### src/rtl/apb_slave_pkg.sv
// Shared types and constants for the APB register-bank completer.
package apb_slave_pkg;
  typedef enum logic {IDLE = 1'b0, ACCESS = 1'b1} state_e;

  localparam int REG_ID_IDX   = 0;
  localparam int REG_CNT_IDX  = 1;
  localparam int REG_CTRL_IDX = 2;
  localparam int WCNT_W       = 4;
endpackage

### src/rtl/apb_regbank_store.sv
// Register storage: RW array, transfer counter, byte-lane writes and read mux.
module apb_regbank_store
  import apb_slave_pkg::*;
#(
  parameter int DATAWIDTH = 32,
  parameter int NUM_REGS  = 8,
  parameter int IDXW      = 14,
  parameter logic [DATAWIDTH-1:0] ID_VALUE = 32'hA5B0_0001
) (
  input  logic                   clk_i,
  input  logic                   rst_i,
  input  logic                   we_i,
  input  logic                   inc_i,
  input  logic [IDXW-1:0]        idx_i,
  input  logic [DATAWIDTH-1:0]   wdata_i,
  input  logic [DATAWIDTH/8-1:0] strb_i,
  output logic [DATAWIDTH-1:0]   rdata_o,
  output logic [DATAWIDTH-1:0]   ctrl_o
);
  localparam int NB = DATAWIDTH / 8;

  // Slot k holds register index k+REG_CTRL_IDX; ID and XFER_CNT are not stored here.
  logic [DATAWIDTH-1:0] rw_q [NUM_REGS-2];
  logic [DATAWIDTH-1:0] cnt_q;

  always_ff @(posedge clk_i or posedge rst_i) begin
    if (rst_i) begin
      for (int i = 0; i < NUM_REGS - 2; i++) rw_q[i] <= '0;
      cnt_q <= '0;
    end else begin
      if (inc_i) cnt_q <= cnt_q + 1'b1;
      if (we_i) begin
        for (int i = 0; i < NUM_REGS - 2; i++) begin
          if (32'(idx_i) == 32'(i + REG_CTRL_IDX)) begin
            for (int b = 0; b < NB; b++)
              if (strb_i[b]) rw_q[i][8*b +: 8] <= wdata_i[8*b +: 8];
          end
        end
      end
    end
  end

  always_comb begin
    rdata_o = '0;
    if (32'(idx_i) == 32'(REG_ID_IDX))       rdata_o = ID_VALUE;
    else if (32'(idx_i) == 32'(REG_CNT_IDX)) rdata_o = cnt_q;
    else begin
      for (int i = 0; i < NUM_REGS - 2; i++)
        if (32'(idx_i) == 32'(i + REG_CTRL_IDX)) rdata_o = rw_q[i];
    end
  end

  assign ctrl_o = rw_q[REG_CTRL_IDX-2];
endmodule

### src/rtl/apb_slave_regbank.sv
// APB3 completer with a small register bank and fixed wait states.
// Optional byte strobes: define APB_PSTRB_EN to add the PSTRB port.
module apb_slave_regbank
  import apb_slave_pkg::*;
#(
  parameter int ADDRWIDTH   = 16,
  parameter int DATAWIDTH   = 32,
  parameter int NUM_REGS    = 8,
  parameter int WAIT_STATES = 1,
  parameter logic [DATAWIDTH-1:0] ID_VALUE = 32'hA5B0_0001
) (
  input  logic                   HCLK,
  input  logic                   HRESET,
  input  logic                   PCLKEN,
  input  logic                   PSEL,
  input  logic                   PENABLE,
  input  logic [ADDRWIDTH-1:0]   PADDR,
  input  logic                   PWRITE,
  input  logic [DATAWIDTH-1:0]   PWDATA,
`ifdef APB_PSTRB_EN
  input  logic [DATAWIDTH/8-1:0] PSTRB,
`endif
  output logic                   PREADY,
  output logic [DATAWIDTH-1:0]   PRDATA,
  output logic                   PSLVERR,
  output logic [DATAWIDTH-1:0]   REG_CTRL
);
  localparam int IDXW = ADDRWIDTH - 2;
  localparam int NB   = DATAWIDTH / 8;

  state_e                state_q;
  logic [WCNT_W-1:0]     cnt_q;
  logic [IDXW-1:0]       idx_q;
  logic                  wr_q;
  logic [DATAWIDTH-1:0]  wdata_q;
  logic [NB-1:0]         strb_q;
  logic                  ready, err, done, we;
  logic [DATAWIDTH-1:0]  rdata;
  logic                  unused_paddr;

  assign unused_paddr = ^PADDR[1:0];

  assign ready = (state_q == ACCESS) && (cnt_q == '0);
  assign err   = (32'(idx_q) >= 32'(NUM_REGS)) |
                 (wr_q & (32'(idx_q) <= 32'(REG_CNT_IDX)));
  assign done  = PCLKEN & ready & PSEL & PENABLE;
  assign we    = done & wr_q & ~err;

  always_ff @(posedge HCLK or posedge HRESET) begin
    if (HRESET) begin
      state_q <= IDLE;
      cnt_q   <= '0;
      idx_q   <= '0;
      wr_q    <= 1'b0;
      wdata_q <= '0;
      strb_q  <= '0;
    end else if (PCLKEN) begin
      case (state_q)
        IDLE: if (PSEL && !PENABLE) begin
          idx_q   <= PADDR[ADDRWIDTH-1:2];
          wr_q    <= PWRITE;
          wdata_q <= PWDATA;
`ifdef APB_PSTRB_EN
          strb_q  <= PSTRB;
`else
          strb_q  <= '1;
`endif
          cnt_q   <= WCNT_W'(WAIT_STATES);
          state_q <= ACCESS;
        end
        ACCESS: begin
          // Initiator abort takes priority over wait countdown and completion.
          if (!PSEL)               state_q <= IDLE;
          else if (cnt_q != '0)    cnt_q   <= cnt_q - 1'b1;
          else if (PENABLE)        state_q <= IDLE;
        end
        default: state_q <= IDLE;
      endcase
    end
  end

  apb_regbank_store #(
    .DATAWIDTH (DATAWIDTH),
    .NUM_REGS  (NUM_REGS),
    .IDXW      (IDXW),
    .ID_VALUE  (ID_VALUE)
  ) u_store (
    .clk_i   (HCLK),
    .rst_i   (HRESET),
    .we_i    (we),
    .inc_i   (done),
    .idx_i   (idx_q),
    .wdata_i (wdata_q),
    .strb_i  (strb_q),
    .rdata_o (rdata),
    .ctrl_o  (REG_CTRL)
  );

  assign PREADY  = ready;
  assign PSLVERR = ready & err;
  assign PRDATA  = (ready && !wr_q) ? rdata : '0;
endmodule
### config.mk
export PLATFORM = asap7
export DESIGN_NAME = apb_slave_regbank
export DESIGN_NICKNAME = d
export VERILOG_FILES = /design/src/rtl/apb_slave_pkg.sv /design/src/rtl/apb_regbank_store.sv /design/src/rtl/apb_slave_regbank.sv
export SDC_FILE = /design/constraint.sdc
export NUM_CORES = 1
export LEC_CHECK = 0
export ABC_CLOCK_PERIOD_IN_PS = 1975
export BUFFER_PORTS_ARGS = -buffer_cell BUFx2_ASAP7_75t_R
export CORE_AREA = 1 1 22.3 18.3
export CORNER = WC
export DETAILED_ROUTE_END_ITERATION = 7
export DIE_AREA = 0 0 23.3 19.3
export GPL_TIMING_DRIVEN = 0
export PLACE_DENSITY = 0.85
export SYNTH_ARGS = -nofsm -noshare
export SYNTH_HDL_FRONTEND = slang
export SYNTH_SLANG_ARGS = --single-unit
### constraint.sdc
# times in ps, capacitances in fF
create_clock -name HCLK -period 1975 [get_ports HCLK]
set_clock_uncertainty 20 [all_clocks]
set_input_delay 98.75 -clock HCLK [delete_from_list [all_inputs] [get_ports HCLK]]
set_output_delay 98.75 -clock HCLK [all_outputs]
set_load 2 [all_outputs]
==> flow_metrics.tcl, run 1 <==
set metrics [dict create \
    max_cap_violations 0 \
    synth_area_sq_um 219 \
    clock_latency_ps 142 \
    io_buffers 117 \
    cp_data_required_time_ps 1856 \
    start_util_pct 60.7 \
    critical_path_class "reg2out" \
    max_freq_mhz 1080 \
    end_kind "primary output" \
    tns_ps 0 \
    grt_max_degree 43 \
    cp-start-kind "register" \
    m3WireLength_um 2960 \
    worst_pin_slew_ps 161 \
    combPwrFrac_pct 23.9 \
    yosysSeqAreaShare_pct 48.0 \
    clock_sinks 277 \
    worstPathMaxFanout 10 \
    ys_ff_latch 277 \
    finalWorstSetupSlack_ps 1048 \
    cts_buffer_depth 3 \
    wl_per_cell_um 2.79 \
    fin_crit_sh_pct 46.9 \
    area_growth_pct 19.5 \
    chipWidth_um 23.3 \
    yosys-top-cells-area "DFFASRHQNx1 (48%), AOI21x1 (8.4%), OA21x2 (7.7%), BUFx2 (5.8%), AND3x1 (5.3%)" \
    cellLeakagePower_nw 3010 \
    wl_m2_um 1700 \
    dp_hpwl_um 4300 \
    yosysUniqueCellTypes 33 \
    die_area_sq_um 450 \
    grt_pass1_wl_um 8910 \
    highest_layer "M6" \
    drt-total-wl_um 6010 \
    drtAntennaViolNets 0 \
    place_ws_ps 1206 \
    grt_pass1_vias 15566 \
    cts_tree "built" \
    vias 17233 \
    clk_pin_slew_ps 22 \
    slew_headroom_pct 49.6 \
    syn_area_per_cell_sq_um 0.149 \
    drcViolationCount 0 \
    routabilityCongestion 0.635 \
    drv_slew 0 \
    syn_inst 1471 \
    clkPwrFrac_pct 35.8 \
    fp.dieH_um 19.3 \
    drtIter0Drc 460 \
    power.density_nw_per_um2 1200 \
    gr-usage-all-layers_pct 16.2 \
    root_buffer "BUFx4" \
    final.min_clock_period_ps 927 \
    p_int_w 0.000213 \
    holdCritPathClass "in2reg" \
    irDropWorstVdd_uv 709 \
    outcome "complete, no violations" \
    antennaDiodeCount 0 \
    final_hold_viol_count 0 \
    p_seq_share_pct 40.2 \
    ys_warn_count 1 \
    yosys.area.top_type_share_pct 48.0 \
    cts_buffers 35 \
    finalHoldWorstSlack_ps 18.2 \
    dr.pass1.iters 4 \
    fp-row-count 63 \
    h-tree-depth 2 \
    io_pins 120 \
    setup_viol 0 \
    core_sq_um 361 \
    fill_cells 1767 \
    worstPathArrival_ps 808 \
    wl_m4_um 1130 \
    final_layout_size_suffix_gt1_share_pct 38.6 \
    grt_overflow 0 \
    yosys.area.top_type "DFFASRHQNx1" \
    p_switching_w 0.0000964 \
    grt_setup_unrepaired "false" \
    switching_share_pct 30.8 \
    fin_nets 2061 \
    vias_per_cell 8.00 \
]
[cell usage in the layout (no fill, tap or decap), types with 2 or more instances in the layout]
cell,n
AND2x2,58
OA22x2,6
OR5x1,4
NOR2x1,13
XOR2x2,18
AO21x1,12
AOI211x1,14
AND5x1,7
OAI22x1,5
NAND2x1,127
OR4x1,7
BUFx8,38
OR2x2,30
XNOR2x2,10
OA21x2,165
AND3x1,132
DFFASRHQNx1,277
OA211x2,28
OA33x2,2
BUFx2,397
AND4x1,16
OR4x2,2
AO221x1,5
TIEHIx1,277
AOI221x1,10
AO222x2,2
INVx1,97
AO32x1,13
OA222x2,6
BUFx10,5
BUFx16f,7
OR5x2,2
AOI21x1,157
BUFx4,5
OR3x1,32
OAI21x1,38
[per-stage QoR]
step,util (%),area [sq um],cells,power (W)
4_1_cts,72.4,261,2151,0.000310
3_5_place_dp,68.0,246,1997,0.000198
6_report,72.5,262,2153,0.000313
3_3_place_gp,67.4,243,1990,0.000199
2_1_floorplan,-,231,1747,0.000186
5_1_grt,72.5,262,2153,0.000319
[registers in the layout, summed over array words and instances, names as in the netlist]
| register | cells |
|---|---|
| idx_q | 14 |
| strb_q | 1 |
| u_store.rw_q | 160 |
| wr_q | 1 |
| state_q | 1 |
| u_store.cnt_q | 32 |
| u_store.ctrl_o | 32 |
| cnt_q | 4 |
| wdata_q | 32 |
[what timing repair did]
action | in CTS | in global routing
setup buffers | 0 | 0
hold endpoints to repair | 82 | 2
setup endpoints to repair | 0 | 0
gates resized for setup | 0 | 0
hold buffers | 97 | 2
[worst max-delay path, stage by stage, from the launching register on]
cell	delay [ps]
DFFASRHQNx1	87
BUFx2	55
INVx1	71
AND5x1	77
BUFx2	68
BUFx2	97
AOI21x1	31
OA211x2	60
OR3x1	49
AOI221x1	27
BUFx2	42
[kinds of logic (layout without fill, tap and decap cells)]
group           count (synthesis)  in the layout  share of synthesized area, %
buf+inv                       271            551                          7.72
simple gates                  431            431                          17.6
xor+xnor                       28             28                          2.05
flops                         277            277                          48.0
other cells                     1            277                        0.0200
compound gates                463            463                          24.6
[routing by layer]
layer	global-route usage [%]	vias to the layer above
M7	0	-
M6	0	0
M5	3.30	14
M4	7.30	236
M3	33.4	1828
M2	35.9	9345
M1	-	5810
[synth_stat cells]
cell type,number
OAI21x1,38
OR2x2,30
OA222x2,6
OR4x2,2
AND5x1,7
AND4x1,16
OA22x2,6
NOR2x1,13
INVx1,98
OA211x2,28
TIEHIx1,1
BUFx2,173
AOI21x1,157
AND2x2,58
OA21x2,165
AOI221x1,10
AO32x1,13
AND3x1,132
AO21x1,12
OA33x2,2
OR4x1,7
XOR2x2,18
NAND3x1,1
OR3x1,32
AO222x2,2
DFFASRHQNx1,277
OR5x2,2
AO221x1,5
OAI22x1,5
XNOR2x2,10
NAND2x1,127
OR5x1,4
AOI211x1,14
[power by group through the flow]
| stage | registers, W | clock network (W) | logic (W) |
|---|---|---|---|
| 3_3_place_gp | 0.000131 | 0 | 0.0000681 |
| 5_1_grt | 0.000126 | 0.000116 | 0.0000770 |
| 4_1_cts | 0.000126 | 0.000111 | 0.0000729 |
| 3_5_place_dp | 0.000128 | 0 | 0.0000702 |
| 2_1_floorplan | 0.000129 | 0 | 0.0000567 |
| 6_report | 0.000126 | 0.000112 | 0.0000748 |
[path summary, 6_finish.rpt]
path | start | end | slack, ps | depth (start not counted)
max | idx_q[2] | PRDATA[27] | 1048 | 10
min | PENABLE | cnt_q[0] | 18 | 3
max reg2reg | u_store.cnt_q[15] | u_store.cnt_q[31] | 1268 | 6
min reg2reg | u_store.rw_q[113] | u_store.rw_q[113] | 62 | 1
max in group asynchronous | HRESET | u_store.rw_q[63] | 1665 | 7
min in group asynchronous | HRESET | u_store.ctrl_o[10] | 20 | 4
[final cells by class]
type / count / area (sq um) / area share (%)
Timing Repair Buffer: 223 / 18.0 / 6.88
Clock buffer: 56 / 8.76 / 3.35
Multi-Input combinational cell: 922 / 97.0 / 37.1
Tie cell: 277 / 12.1 / 4.63
Sequential cell: 277 / 105 / 40.1
Tap cell: 126 / 3.67 / 1.40
Clock inverter: 1 / 0.0729 / 0.0279
Buffer: 173 / 12.6 / 4.82
Inverter: 98 / 4.33 / 1.66
Power figures use the tool's default switching activity.
==> run 2, diff against run 1 <==
--- a/config.mk
+++ b/config.mk
@@ -5,14 +5,14 @@
 export SDC_FILE = /design/constraint.sdc
 export NUM_CORES = 1
 export LEC_CHECK = 0
-export ABC_CLOCK_PERIOD_IN_PS = 1975
+export ABC_CLOCK_PERIOD_IN_PS = 843
 export BUFFER_PORTS_ARGS = -buffer_cell BUFx2_ASAP7_75t_R
-export CORE_AREA = 1 1 22.3 18.3
+export CORE_AREA = 1 1 23.5 19.2
 export CORNER = WC
 export DETAILED_ROUTE_END_ITERATION = 7
-export DIE_AREA = 0 0 23.3 19.3
+export DIE_AREA = 0 0 24.5 20.2
 export GPL_TIMING_DRIVEN = 0
-export PLACE_DENSITY = 0.85
+export PLACE_DENSITY = 0.81
 export SYNTH_ARGS = -nofsm -noshare
 export SYNTH_HDL_FRONTEND = slang
 export SYNTH_SLANG_ARGS = --single-unit
==> constraint.sdc (replaced) <==
# times in ps, capacitances in fF
create_clock -name HCLK -period 843 [get_ports HCLK]
set_clock_uncertainty 20 [all_clocks]
set_input_delay 42.15 -clock HCLK [delete_from_list [all_inputs] [get_ports HCLK]]
set_output_delay 42.15 -clock HCLK [all_outputs]
set_load 2 [all_outputs]
==> flow_metrics.tcl, run 2 (synthesis results as in run 1) <==
set metrics [dict create \
    io_buffers 117 \
    final_hold_viol_count 0 \
    fp-row-count 67 \
    drv_slew 0 \
    cp-start-kind "register" \
    instances_no_fill 2184 \
    cellLeakagePower_nw 3040 \
    reg2reg_slack_ps 151 \
    end_kind "primary output" \
    root_buffer "BUFx8" \
    fin_util_pct 64.8 \
    antennaDiodeCount 0 \
    core_sq_um 406 \
    clock_sinks 277 \
    fin_crit_sh_pct 97.6 \
    postCtsSetupRepairBufs 0 \
    combPwrFrac_pct 26.5 \
    p_switching_w 0.000228 \
    layout_commonest_cell "BUFx2" \
    drtIter0Drc 391 \
    h-tree-depth 1 \
    area_growth_pct 20.3 \
    dp.cells 2003 \
    wl_per_cell_um 2.75 \
    outcome "complete, no violations" \
    grt_max_degree 58 \
    worstReg2RegEnd "u_store.cnt_q[31]" \
    vias_per_cell 7.90 \
    worstHoldPathCells 5 \
    routabilityCongestion 0.626 \
    largest_reg_flops 160 \
    cts_buffers 17 \
    grt_overflow 0 \
    cts_tree "built" \
    p_int_w 0.000480 \
    die_area_sq_um 495 \
    worstPathArrival_ps 761 \
    cp_data_required_time_ps 781 \
    critical_path_class "reg2out" \
    min_from "PWDATA[19]" \
    min_to "wdata_q[19]" \
    dr.pass1.iters 4 \
    max_freq_mhz 1220 \
    slew_headroom_pct 46.4 \
    holdCritPathClass "in2reg" \
    io_pins 120 \
    cts_buffer_depth 3 \
    worstPathMaxFanout 10 \
    start_util_pct 53.9 \
    worst-r2r-cell-count 6 \
    drtAntennaViolNets 0 \
    clock_latency_ps 127 \
    final_cell_mix "BUFx2 (445), DFFASRHQNx1 (277), TIEHIx1 (277), OA21x2 (165), AOI21x1 (157)" \
    clk_pin_slew_ps 29 \
    worst_pin_slew_ps 171 \
    chipWidth_um 24.5 \
    dp_hpwl_um 4300 \
    final_layout_size_suffix_gt1_share_pct 39.3 \
    regMostFlops "u_store.rw_q" \
    irDropWorstVdd_uv 1470 \
    vias 17249 \
    power.density_nw_per_um2 2700 \
    p_seq_share_pct 41.3 \
    fill_cells 2063 \
    fin_nets 2096 \
    grt_pass1_wl_um 8850 \
    max_cap_violations 0 \
    setup_viol 0 \
    grt_pass1_vias 15294 \
    final.min_clock_period_ps 823 \
    grt_setup_unrepaired "false" \
    clkPwrFrac_pct 32.3 \
    switching_share_pct 32.1 \
    reg2reg_from "u_store.cnt_q[15]" \
    gr-usage-all-layers_pct 14.6 \
    drcViolationCount 0 \
    drt-total-wl_um 6010 \
    fp.dieH_um 20.2 \
]
==> run 2: cell types whose count changed in the layout (fill, tap and decap cells not counted), sizes merged <==
cell,delta
BUF,+23
==> run 2: critical path, cell delays in order (launching register included) <==
cell and delay (ps):
DFFASRHQNx1 85, BUFx2 55, INVx1 68, AND4x1 63
BUFx2 57, AND2x2 79, BUFx2 73, AO32x1 48
OA21x2 39, AOI211x1 16, BUFx2 43
==> run 2: worst max path at each step <==
| stage | start | endpoint | slack [ps] | cells past startpoint |
|---|---|---|---|---|
| floorplan | HRESET | cnt_q[0] | 120 | 1 |
| detailed placement | idx_q[3] | PRDATA[27] | 132 | 9 |
| finish | idx_q[2] | PRDATA[15] | 20 | 10 |
| CTS | idx_q[2] | PRDATA[25] | 22 | 10 |
| global route | idx_q[3] | PRDATA[27] | 0.9 | 9 |
| global placement | HRESET | wdata_q[23] | -115 | 2 |
==> run 2: through the flow <==
step                total power, W  hold slack [ps]  TNS [ps]  setup slack, ps  area, sq um
finish                    0.000711             5.03         0             20.1          263
global route              0.000727             4.97         0            0.908          263
CTS                       0.000706             3.24         0             22.3          263
detailed placement        0.000461             49.4         0              132          246
global placement          0.000460             61.7    -25700             -115          243
floorplan                 0.000429             37.0         0              120          231
==> run 2: cell type report <==
type	count	area (sq um)	area share (%)
plain buffers	173	12.6	4.80
clock buffers	26	6.34	2.41
clock inverters	1	0.190	0.0720
inverters	98	4.36	1.66
multi-input cells	922	97.0	36.8
flip-flops and latches	277	105	39.9
well taps	134	3.91	1.48
tie cells	277	12.1	4.60
repair buffers	276	21.8	8.29
==> run 2: power groups by stage <==
stage	Combinational (W)	Clock (W)	Sequential [W]
floorplan	0.000130	0	0.000299
global placement	0.000158	0	0.000302
detailed placement	0.000162	0	0.000299
CTS	0.000184	0.000229	0.000293
global route	0.000195	0.000237	0.000294
finish	0.000188	0.000230	0.000294
==> run 2: what timing repair did <==
item / in CTS / in global routing
endpoints found under the setup margin: 1 / 3
gates resized for setup: 1 / 1
hold buffers: 154 / 0
hold endpoints to repair: 164 / 0
==> run 2: per-layer routing <==
metal | up-vias | wire (um) | track usage, %
M7 | - | 0 | 0
M6 | 0 | 13 | 0
M5 | 12 | 152 | 2.13
M4 | 191 | 1040 | 5.19
M3 | 1697 | 2980 | 30.0
M2 | 9481 | 1820 | 34.1
M1 | 5868 | - | -
==> run 3, diff against run 2 <==
--- a/config.mk
+++ b/config.mk
@@ -5,14 +5,14 @@
 export SDC_FILE = /design/constraint.sdc
 export NUM_CORES = 1
 export LEC_CHECK = 0
-export ABC_CLOCK_PERIOD_IN_PS = 843
+export ABC_CLOCK_PERIOD_IN_PS = 660
 export BUFFER_PORTS_ARGS = -buffer_cell BUFx2_ASAP7_75t_R
 export CORE_AREA = 1 1 23.5 19.2
 export CORNER = WC
 export DETAILED_ROUTE_END_ITERATION = 7
 export DIE_AREA = 0 0 24.5 20.2
 export GPL_TIMING_DRIVEN = 0
-export PLACE_DENSITY = 0.81
+export PLACE_DENSITY = 0.83
 export SYNTH_ARGS = -nofsm -noshare
 export SYNTH_HDL_FRONTEND = slang
 export SYNTH_SLANG_ARGS = --single-unit
==> constraint.sdc (replaced) <==
# times in ps, capacitances in fF
create_clock -name HCLK -period 660 [get_ports HCLK]
set_clock_uncertainty 20 [all_clocks]
set_input_delay 33 -clock HCLK [delete_from_list [all_inputs] [get_ports HCLK]]
set_output_delay 33 -clock HCLK [all_outputs]
set_load 2 [all_outputs]
==> flow_metrics.tcl, run 3 (synthesis results as in run 1) <==
set metrics [dict create \
    cp-start-kind "register" \
    largest_reg_flops 160 \
    final_layout_size_suffix_gt1_share_pct 42.3 \
    drtAntennaViolNets 0 \
    violations "setup timing" \
    finalWorstSetupSlack_ps -41.3 \
    drt-total-wl_um 6250 \
    grt_overflow 0 \
    holdCritPathClass "in2reg" \
    dp.cells 2001 \
    irDropWorstVdd_uv 1560 \
    drtIter0Drc 433 \
    drv_slew 0 \
    io_buffers 117 \
    worstHoldPathCells 5 \
    setup_viol 28 \
    drcViolationCount 0 \
    start_util_pct 53.9 \
    end_kind "primary output" \
    final_hold_viol_count 0 \
    fp.dieH_um 20.2 \
    dp_hpwl_um 4240 \
    place_ws_ps -41.1 \
    outcome "complete, but fails checks" \
    finalHoldWorstSlack_ps 3.58 \
    clock_sinks 277 \
    fin_nets 2171 \
    grt_max_degree 89 \
    vias 17927 \
    worstPathArrival_ps 648 \
    clock_latency_ps 124 \
    worstPathMaxFanout 7 \
    regMostFlops "u_store.rw_q" \
    h-tree-depth 1 \
    die_area_sq_um 495 \
    routabilityCongestion 0.639 \
    cp_data_required_time_ps 607 \
    max_freq_mhz 1430 \
    final.min_clock_period_ps 701 \
    worst-r2r-cell-count 7 \
    root_buffer "BUFx8" \
    cts_tree "built" \
    slew_headroom_pct 53.9 \
    area_growth_pct 25.4 \
    core_sq_um 406 \
    cts_buffers 17 \
    antennaDiodeCount 0 \
    fp-row-count 67 \
    worst_pin_slew_ps 147 \
    grt_pass1_wl_um 9040 \
    cellLeakagePower_nw 3400 \
    io_pins 120 \
    layout_commonest_cell "BUFx2" \
    gr-usage-m4_pct 5.48 \
    busiest_layer "M2" \
    vias_per_cell 7.94 \
    fin_util_pct 67.5 \
    fin_crit_sh_pct 106 \
    dr.pass1.iters 6 \
    grt_setup_unrepaired "true" \
    power.density_nw_per_um2 3350 \
    chipWidth_um 24.5 \
    fill_cells 1878 \
    wl_per_cell_um 2.77 \
    critical_path_class "reg2out" \
    clk_pin_slew_ps 21 \
    grt_pass1_vias 15486 \
    design_area_sq_um 274 \
    gr-usage-all-layers_pct 14.8 \
    dpl_cell_area_sq_um 245 \
    gr-usage-m2_pct 34.4 \
    final_cell_mix "BUFx2 (432), DFFASRHQNx1 (277), TIEHIx1 (277), OA21x2 (165), AOI21x1 (157)" \
    instances_no_fill 2259 \
    use_m3_pct 30.8 \
    max_cap_violations 0 \
    cts_buffer_depth 3 \
]
-- run 3: through the flow --
stage / total power [W] / setup TNS, ps
2_1_floorplan: 0.000546 / 0
3_3_place_gp: 0.000584 / -863
3_5_place_dp: 0.000585 / -463
4_1_cts: 0.000905 / -362
5_1_grt: 0.000939 / -1094
6_report: 0.000921 / -810
-- run 3: path summary, 6_finish.rpt --
kind	from	to	slack, ps
hold / removal	PWDATA[3]	wdata_q[3]	4
min in group asynchronous	HRESET	u_store.rw_q[142]	17
hold reg to reg	u_store.rw_q[105]	u_store.rw_q[105]	63
max in group asynchronous	HRESET	wdata_q[24]	439
setup reg to reg	cnt_q[2]	u_store.ctrl_o[16]	10
setup / recovery	idx_q[8]	PRDATA[12]	-41
-- run 3: layer usage --
metal	routed length [um]	vias to the layer above
M7	0	-
M6	15	0
M5	154	10
M4	1130	175
M3	3130	1904
M2	1830	9820
M1	-	6018
-- run 3: power breakdown --
part	switching (W)	internal [W]	leakage [nW]
Clock	0.000140	0.000147	133
Combinational	0.000144	0.000114	2510
Sequential	0.0000184	0.000355	758
Total	0.000302	0.000615	3400
-- run 3: cell type report --
class / instances / area [sq um] / share of cell area, %
Sequential cell: 277 / 105 / 38.3
Multi-Input combinational cell: 922 / 98.5 / 35.9
Timing Repair Buffer: 351 / 28.7 / 10.5
Buffer: 173 / 15.1 / 5.49
Tie cell: 277 / 12.1 / 4.41
Clock buffer: 22 / 5.77 / 2.10
Inverter: 98 / 4.51 / 1.64
Tap cell: 134 / 3.91 / 1.42
Clock inverter: 5 / 0.919 / 0.335
-- run 3: worst max-delay path, stage by stage (launching register included) --
cell and delay (ps):
DFFASRHQNx1 94, AND4x2 81, BUFx6f 38, AND2x4 35, AND5x2 70, BUFx6f 38, AND3x1 36, AO221x1 40
AOI221x1 40, BUFx3 49
-- run 3: timing repair --
action                                 in CTS  in global routing
setup buffers                              36                 17
pin swaps                                  16                 27
gates cloned                                2                  5
hold buffers                              160                 11
setup endpoints to repair                  43                 86
endpoints found under the hold margin     266                 11
